--- src/rtl/pong_pkg.sv ---
// Shared types and constants for the pong match sequencer.
// State codes are fixed because the score display decodes them.
package pong_pkg;

  typedef enum logic [2:0] {
    ST_IDLE  = 3'd0,
    ST_SERVE = 3'd1,
    ST_RALLY = 3'd2,
    ST_POINT = 3'd3,
    ST_OVER  = 3'd4
  } state_t;

  localparam int SCORE_W = 4;
  localparam int SPEED_W = 5;
  localparam int LFSR_W  = 5;
  localparam int CNT_W   = 16;

  // x^5 + x^3 + 1: feedback from bits 4 and 2
  localparam logic [LFSR_W-1:0] LFSR_SEED = 5'b00001;
  localparam logic [LFSR_W-1:0] LFSR_TAPS = 5'b10100;

  function automatic logic [LFSR_W-1:0] lfsr_next(
    input logic [LFSR_W-1:0] q
  );
    return {q[LFSR_W-2:0], ^(q & LFSR_TAPS)};
  endfunction

  // A zero-length period behaves as one tick
  function automatic logic [CNT_W-1:0] cnt_lim(input int p);
    logic [31:0] v;
    v = p;
    return (p <= 0) ? 16'd1 : v[CNT_W-1:0];
  endfunction

endpackage

--- src/rtl/match_ctrl_if.sv ---
// Bundle between the match sequencer and its neighbours
// (ball block, start button, score display).
import pong_pkg::*;

interface match_ctrl_if;
  logic                      tick;
  logic                      start;
  logic                      out_left;
  logic                      out_right;
  logic                      ball_reset;
  logic [LFSR_W-1:0]         ball_entropy;
  logic signed [SPEED_W-1:0] ball_speed;
  logic [SCORE_W-1:0]        score_l;
  logic [SCORE_W-1:0]        score_r;
  logic [2:0]                state;
  logic                      winner;

  modport master (
    output tick, start, out_left, out_right,
    input  ball_reset, ball_entropy, ball_speed,
    input  score_l, score_r, state, winner
  );

  modport slave (
    input  tick, start, out_left, out_right,
    output ball_reset, ball_entropy, ball_speed,
    output score_l, score_r, state, winner
  );
endinterface

--- src/rtl/lfsr5.sv ---
// Free-running 5-bit Fibonacci LFSR used as serve entropy.
// Seeded non-zero, so the all-zero lock-up state is unreachable.
import pong_pkg::*;

module lfsr5 (
  input  logic              clk,
  input  logic              reset,
  output logic [LFSR_W-1:0] q
);

  always_ff @(posedge clk) begin
    if (reset) q <= LFSR_SEED;
    else       q <= lfsr_next(q);
  end

endmodule

--- src/rtl/match_ctrl.sv ---
// Match sequencer: serve, rally with speed ramp, point pause,
// scoring and game over for the pong ball datapath.
import pong_pkg::*;

module match_ctrl #(
  parameter int SERVE_TICKS = 1000,
  parameter int PAUSE_TICKS = 1000,
  parameter int RAMP_TICKS  = 4000,
  parameter int SPEED_INIT  = 4,
  parameter int SPEED_MAX   = 15,
  parameter int WIN_SCORE   = 9
) (
  input  logic         clk,
  input  logic         reset,
  match_ctrl_if.slave  bus
);

  localparam logic [CNT_W-1:0] SERVE_LIM = cnt_lim(SERVE_TICKS);
  localparam logic [CNT_W-1:0] PAUSE_LIM = cnt_lim(PAUSE_TICKS);
  localparam logic [CNT_W-1:0] RAMP_LIM  = cnt_lim(RAMP_TICKS);

  localparam logic [31:0] INIT_V = SPEED_INIT;
  localparam logic [31:0] MAX_V  = SPEED_MAX;
  localparam logic [31:0] WIN_V  = WIN_SCORE;

  localparam logic signed [SPEED_W-1:0] S_INIT = INIT_V[SPEED_W-1:0];
  localparam logic signed [SPEED_W-1:0] S_MAX  = MAX_V[SPEED_W-1:0];
  localparam logic [SCORE_W-1:0]        S_WIN  = WIN_V[SCORE_W-1:0];

  state_t                    state_q, state_d;
  logic [CNT_W-1:0]          cnt_q, cnt_d;
  logic [CNT_W-1:0]          ramp_q, ramp_d;
  logic signed [SPEED_W-1:0] speed_q, speed_d;
  logic                      brst_q, brst_d;
  logic [LFSR_W-1:0]         ent_q, ent_d;
  logic [SCORE_W-1:0]        sl_q, sl_d;
  logic [SCORE_W-1:0]        sr_q, sr_d;
  logic                      win_q, win_d;
  logic [LFSR_W-1:0]         lfsr_q;
  logic [CNT_W-1:0]          cnt_inc;
  logic [CNT_W-1:0]          ramp_inc;

  lfsr5 u_lfsr (
    .clk   (clk),
    .reset (reset),
    .q     (lfsr_q)
  );

  assign cnt_inc  = cnt_q + 16'd1;
  assign ramp_inc = ramp_q + 16'd1;

  always_ff @(posedge clk) begin
    if (reset) begin
      state_q <= ST_IDLE;
      cnt_q   <= '0;
      ramp_q  <= '0;
      speed_q <= '0;
      brst_q  <= 1'b1;
      ent_q   <= '0;
      sl_q    <= '0;
      sr_q    <= '0;
      win_q   <= 1'b0;
    end else begin
      state_q <= state_d;
      cnt_q   <= cnt_d;
      ramp_q  <= ramp_d;
      speed_q <= speed_d;
      brst_q  <= brst_d;
      ent_q   <= ent_d;
      sl_q    <= sl_d;
      sr_q    <= sr_d;
      win_q   <= win_d;
    end
  end

  always_comb begin
    state_d = state_q;
    cnt_d   = cnt_q;
    ramp_d  = ramp_q;
    speed_d = speed_q;
    brst_d  = brst_q;
    ent_d   = ent_q;
    sl_d    = sl_q;
    sr_d    = sr_q;
    win_d   = win_q;

    unique case (state_q)
      ST_IDLE, ST_OVER: begin
        if (bus.start) begin
          state_d = ST_SERVE;
          cnt_d   = '0;
          ent_d   = lfsr_q;
          brst_d  = 1'b1;
          speed_d = '0;
          sl_d    = '0;
          sr_d    = '0;
          win_d   = 1'b0;
        end
      end

      ST_SERVE: begin
        if (bus.tick) begin
          if (cnt_inc >= SERVE_LIM) begin
            state_d = ST_RALLY;
            brst_d  = 1'b0;
            speed_d = S_INIT;
            ramp_d  = '0;
          end else begin
            cnt_d = cnt_inc;
          end
        end
      end

      ST_RALLY: begin
        // Left exit has priority when both flags fire together
        if (bus.out_left) begin
          state_d = ST_POINT;
          sr_d    = sr_q + 4'd1;
          speed_d = '0;
          cnt_d   = '0;
        end else if (bus.out_right) begin
          state_d = ST_POINT;
          sl_d    = sl_q + 4'd1;
          speed_d = '0;
          cnt_d   = '0;
        end else if (bus.tick) begin
          if (ramp_inc >= RAMP_LIM) begin
            ramp_d = '0;
            if (speed_q < S_MAX) speed_d = speed_q + 5'sd1;
          end else begin
            ramp_d = ramp_inc;
          end
        end
      end

      ST_POINT: begin
        if (bus.tick) begin
          if (cnt_inc >= PAUSE_LIM) begin
            cnt_d  = '0;
            brst_d = 1'b1;
            if (sl_q == S_WIN || sr_q == S_WIN) begin
              state_d = ST_OVER;
              win_d   = (sr_q == S_WIN);
            end else begin
              state_d = ST_SERVE;
              ent_d   = lfsr_q;
            end
          end else begin
            cnt_d = cnt_inc;
          end
        end
      end

      default: begin
        state_d = ST_IDLE;
        brst_d  = 1'b1;
        speed_d = '0;
      end
    endcase
  end

  assign bus.ball_reset   = brst_q;
  assign bus.ball_entropy = ent_q;
  assign bus.ball_speed   = speed_q;
  assign bus.score_l      = sl_q;
  assign bus.score_r      = sr_q;
  assign bus.state        = state_q;
  assign bus.winner       = win_q;

endmodule
--- src/flat_wrapper.sv ---
// flat-port wrapper written by rule: the top's interface ports become plain ports
module match_ctrl_flat 
#(
  parameter int SERVE_TICKS = 1000,
  parameter int PAUSE_TICKS = 1000,
  parameter int RAMP_TICKS  = 4000,
  parameter int SPEED_INIT  = 4,
  parameter int SPEED_MAX   = 15,
  parameter int WIN_SCORE   = 9
)
  (clk, reset, bus_tick, bus_start, bus_out_left, bus_out_right, bus_ball_reset, bus_ball_entropy, bus_ball_speed, bus_score_l, bus_score_r, bus_state, bus_winner);
  match_ctrl_if bus_i ();
  input  logic clk;
  input  logic reset;
  input wire logic [$bits(bus_i.tick)-1:0] bus_tick;
  input wire logic [$bits(bus_i.start)-1:0] bus_start;
  input wire logic [$bits(bus_i.out_left)-1:0] bus_out_left;
  input wire logic [$bits(bus_i.out_right)-1:0] bus_out_right;
  output wire logic [$bits(bus_i.ball_reset)-1:0] bus_ball_reset;
  output wire logic [$bits(bus_i.ball_entropy)-1:0] bus_ball_entropy;
  output wire logic [$bits(bus_i.ball_speed)-1:0] bus_ball_speed;
  output wire logic [$bits(bus_i.score_l)-1:0] bus_score_l;
  output wire logic [$bits(bus_i.score_r)-1:0] bus_score_r;
  output wire logic [$bits(bus_i.state)-1:0] bus_state;
  output wire logic [$bits(bus_i.winner)-1:0] bus_winner;
  assign bus_i.tick = bus_tick;
  assign bus_i.start = bus_start;
  assign bus_i.out_left = bus_out_left;
  assign bus_i.out_right = bus_out_right;
  assign bus_ball_reset = bus_i.ball_reset;
  assign bus_ball_entropy = bus_i.ball_entropy;
  assign bus_ball_speed = bus_i.ball_speed;
  assign bus_score_l = bus_i.score_l;
  assign bus_score_r = bus_i.score_r;
  assign bus_state = bus_i.state;
  assign bus_winner = bus_i.winner;
  match_ctrl #(.SERVE_TICKS(SERVE_TICKS), .PAUSE_TICKS(PAUSE_TICKS), .RAMP_TICKS(RAMP_TICKS), .SPEED_INIT(SPEED_INIT), .SPEED_MAX(SPEED_MAX), .WIN_SCORE(WIN_SCORE)) u_core (.clk(clk), .reset(reset), .bus(bus_i));
endmodule
--- config.mk ---
export PLATFORM = ihp-sg13g2
export DESIGN_NAME = match_ctrl_flat
export DESIGN_NICKNAME = d
export VERILOG_FILES = /design/src/rtl/pong_pkg.sv /design/src/rtl/match_ctrl_if.sv /design/src/rtl/lfsr5.sv /design/src/rtl/match_ctrl.sv /design/src/flat_wrapper.sv
export SDC_FILE = /design/constraint.sdc
export NUM_CORES = 1
export LEC_CHECK = 0
export ABC_AREA = 1
export BUFFER_PORTS_ARGS = -buffer_cell sg13g2_buf_1
export CAP_MARGIN = 20
export CORE_ASPECT_RATIO = 1.75
export CORE_MARGIN = 18
export CORE_UTILIZATION = 50
export DETAILED_ROUTE_END_ITERATION = 8
export HOLD_SLACK_MARGIN = 0.06
export PLACE_DENSITY = 0.71
export SYNTH_ARGS = -nofsm -noshare
export SYNTH_HDL_FRONTEND = slang
export SYNTH_SLANG_ARGS = --single-unit
--- constraint.sdc ---
create_clock -name clk -period 2.5 [get_ports clk]
set_clock_uncertainty 0.15 [all_clocks]
set_input_delay 0.125 -clock clk [delete_from_list [all_inputs] [get_ports clk]]
set_output_delay 0.125 -clock clk [all_outputs]
set_load 0.03 [all_outputs]
==> impl_metrics.env <==
export IMPL_rr_endpoint="u_core.cnt_q[5]$_SDFFE_PP0P_"
export IMPL_worst_pin_slew_ns=0.260
export IMPL_r2r_setup_slack_ns=0.22
export IMPL_fin_crit_sh=0.911
export IMPL_total_power_uw=3160
export IMPL_gp_routability_congestion=0.506
export IMPL_layout_commonest_cell="nand2_1"
export IMPL_grt_pass1_vias=2792
export IMPL_leakagePower_uw=0.311
export IMPL_syn_area_um2=5830
export IMPL_syn_area_per_cell_um2=13.6
export IMPL_arrival_ns=2.18
export IMPL_grt_first_pass_wirelength_um=16400
export IMPL_cp_start_kind="flip-flop"
export IMPL_start_util=0.514
export IMPL_die_w_um=118
export IMPL_critical_path_max_fanout=8
export IMPL_critical_path_top_delay_family="simple AND/OR/NAND/NOR gates"
export IMPL_finalHoldViolations=0
export IMPL_critPathKind="reg -> reg"
export IMPL_slew_headroom=0.896
export IMPL_max_stage_delay_ns=0.22
export IMPL_numPortBuffers=28
export IMPL_critPathCaptureType="flip-flop"
export IMPL_r2r_start="u_core.cnt_q[0]$_SDFFE_PP0P_"
export IMPL_viasPerCell=5.25
export IMPL_synth_area_leaders="dfrbpq_1 47%, nand2_1 9.0%, nor2_1 8.3%, inv_1 5.8%, a21oi_1 5.3%"
export IMPL_yosysTopAreaCell="dfrbpq_1"
export IMPL_fmax_mhz=439
export IMPL_yosysSeqAreaShare=0.471
export IMPL_rr_worst_depth=19
export IMPL_fill_cells=661
export IMPL_final_layout_size_suffix_gt1_frac=0.0414
export IMPL_numClockSinks=56
export IMPL_first_pass_iters=4
export IMPL_max_cap_violations=0
export IMPL_crit_slowest_cell="dfrbpq_1"
export IMPL_h_tree_depth=3
export IMPL_antenna_found_initial=0
export IMPL_clkLatencyLatePin_ns=0.18
export IMPL_ant_nets=0
export IMPL_final_net_count=539
export IMPL_drv_slew=0
export IMPL_io_pins=29
export IMPL_synthCells=427
export IMPL_cp_required_ns=2.40
export IMPL_drt_wl_total_um=9690
export IMPL_cts_buffers_inserted=9
export IMPL_grt_ovfl_total=0
export IMPL_grt_max_degree=9
export IMPL_synth_warnings=1
export IMPL_min_period_ns=2.28
export IMPL_dp_cells=517
export IMPL_layoutNonFillerInstCount=531
export IMPL_min_path_type="in -> reg"
export IMPL_dpl_cell_area_um2=6410
export IMPL_postCtsHoldBufs=0
export IMPL_die_area_um2=21000
export IMPL_finalSetupViolCount=0
export IMPL_clk_path_buf_depth=2
export IMPL_drt_wirelength_per_cell_um=18.2
export IMPL_powerDensity_nw_per_um2=473
export IMPL_ys_ff_latch=56
export IMPL_placementRows=37
export IMPL_track_usage=0.0692
export IMPL_vias=2790
export IMPL_clk_pin_slew_worst_paths_ns=0.03
export IMPL_path_common_cell="nand2_1"
export IMPL_taps=0
export IMPL_coreArea_um2=11300
export IMPL_hold_end="u_core.bus.score_l[3]$_SDFFE_PP0P_"
export IMPL_die_y_um=179
export IMPL_final_cell_mix="71 x nand2_1, 67 x nor2_1, 62 x inv_1"
export IMPL_outcome="finished clean"
export IMPL_max_vdd_ir_drop_uv=3780
export IMPL_crit_path_cell_trace="nand2_2, nor3_2, nand3_1, buf_4, nor3_2, nand3_1, xnor2_1, nor2_1, nand2_1, nor2_1, nand2_1, nor2_2, nand3_1, nand2_1, nand2_2, buf_2, nand2b_1, nand2_1, nor2_1"
export IMPL_wirelength_metal2_um=6040
export IMPL_cts_tree="built"
export IMPL_crit_buf_inv=2
export IMPL_stdcell_area_um2=6680
export IMPL_hold_start="bus_out_right"
export IMPL_drc_errors=0
export IMPL_yosys_area_top_type_share=0.471
export IMPL_hold_depth=5
export IMPL_dp_hpwl_um=7780
export IMPL_metal4_length_um=324
export IMPL_route_metal3_wl_um=3320
export IMPL_diodes=0
export IMPL_whs_ns=0.0844
export IMPL_drt_iter0_markers=110
export IMPL_drv_fanout=0
export IMPL_yosysUniqueCellTypes=28
export IMPL_area_growth_pct=14.6
export IMPL_cts_root_buf="buf_8"
## sequential cells by signal, summed over array words and instances, names as in the netlist
register and flops:
u_core.bus.ball_reset 1, u_core.bus.winner 1, u_core.bus.ball_speed 5, u_core.u_lfsr.q 5, u_core.bus.state 3, u_core.cnt_q 16
u_core.bus.score_l 4, u_core.bus.ball_entropy 5, u_core.ramp_q 12, u_core.bus.score_r 4
## report_power, final
part | switching [uW] | internal, uW
registers | 109 | 1530
logic | 682 | 379
clock network | 201 | 265
## how the worst max path moves through the flow
stage	start	end	slack, ns	depth (start not counted)
6_report	u_core.cnt_q[0]$_SDFFE_PP0P_	u_core.cnt_q[5]$_SDFFE_PP0P_	0.22	19
5_1_grt	u_core.cnt_q[1]$_SDFFE_PP0P_	u_core.cnt_q[5]$_SDFFE_PP0P_	-0.008	20
4_1_cts	u_core.cnt_q[0]$_SDFFE_PP0P_	u_core.cnt_q[5]$_SDFFE_PP0P_	0.11	18
3_5_place_dp	u_core.cnt_q[1]$_SDFFE_PP0P_	u_core.cnt_q[5]$_SDFFE_PP0P_	0.13	17
3_3_place_gp	u_core.cnt_q[1]$_SDFFE_PP0P_	u_core.cnt_q[1]$_SDFFE_PP0P_	0.23	17
2_1_floorplan	u_core.cnt_q[1]$_SDFFE_PP0P_	u_core.cnt_q[8]$_SDFFE_PP0P_	0.39	15
## worst register-to-register path, stage by stage, from the launching register on
cell and delay (ns):
dfrbpq_1 0.22, nand2_2 0.09, nor3_2 0.15, nand3_1 0.12, buf_4 0.10, nor3_2 0.11
nand3_1 0.15, xnor2_1 0.13, nor2_1 0.07, nand2_1 0.06, nor2_1 0.06, nand2_1 0.06
nor2_2 0.09, nand3_1 0.10, nand2_1 0.06, nand2_2 0.10, buf_2 0.15, nand2b_1 0.05
nand2_1 0.05, nor2_1 0.07
## routing by layer
metal	global-route usage	up-vias	share of wire
Metal1	-	1557	-
Metal2	0.210	1174	0.62
Metal3	0.0850	59	0.34
Metal4	0	0	0.033
Metal5	0	-	0
## cell families after synthesis
family / synth area share
compound gates: 0.0940
flops: 0.471
xor+xnor: 0.0349
simple gates: 0.313
buf+inv: 0.0856
other cells: 0.00125
## synthesized netlist by cell type (all sizes together)
master and number:
nor4 1, nor2 68, a22oi 1, xnor2 12, nand3 13, and3 2
tiehi 1, nand2 75, xor2 2, nand3b 2, nand4 8, buf 13
a221oi 1, a21oi 35, nor3 28, o21ai 22, nand2b 10, nor2b 13
dfrbpq 56, inv 62, and2 2
## per-stage QoR
step                setup slack (ns)   TNS, ns  utilization
floorplan                      0.393         0            -
global route                -0.00792  -0.00792        0.589
finish                         0.222         0        0.589
CTS                            0.113         0        0.584
detailed placement             0.131         0        0.565
global placement               0.231         0        0.565
## repair_timing
action,in CTS,in global routing
endpoints found under the setup margin,0,29
resized for setup,0,3
setup buffers,0,5
## layout make-up
cell class | count | area (um^2) | area share
flip-flops and latches | 56 | 2740 | 0.411
multi-input cells | 295 | 2580 | 0.386
tie cells | 56 | 406 | 0.0609
repair buffers | 53 | 397 | 0.0595
inverters | 62 | 337 | 0.0505
clock buffers | 9 | 212 | 0.0318
Power figures use the tool's default switching activity.
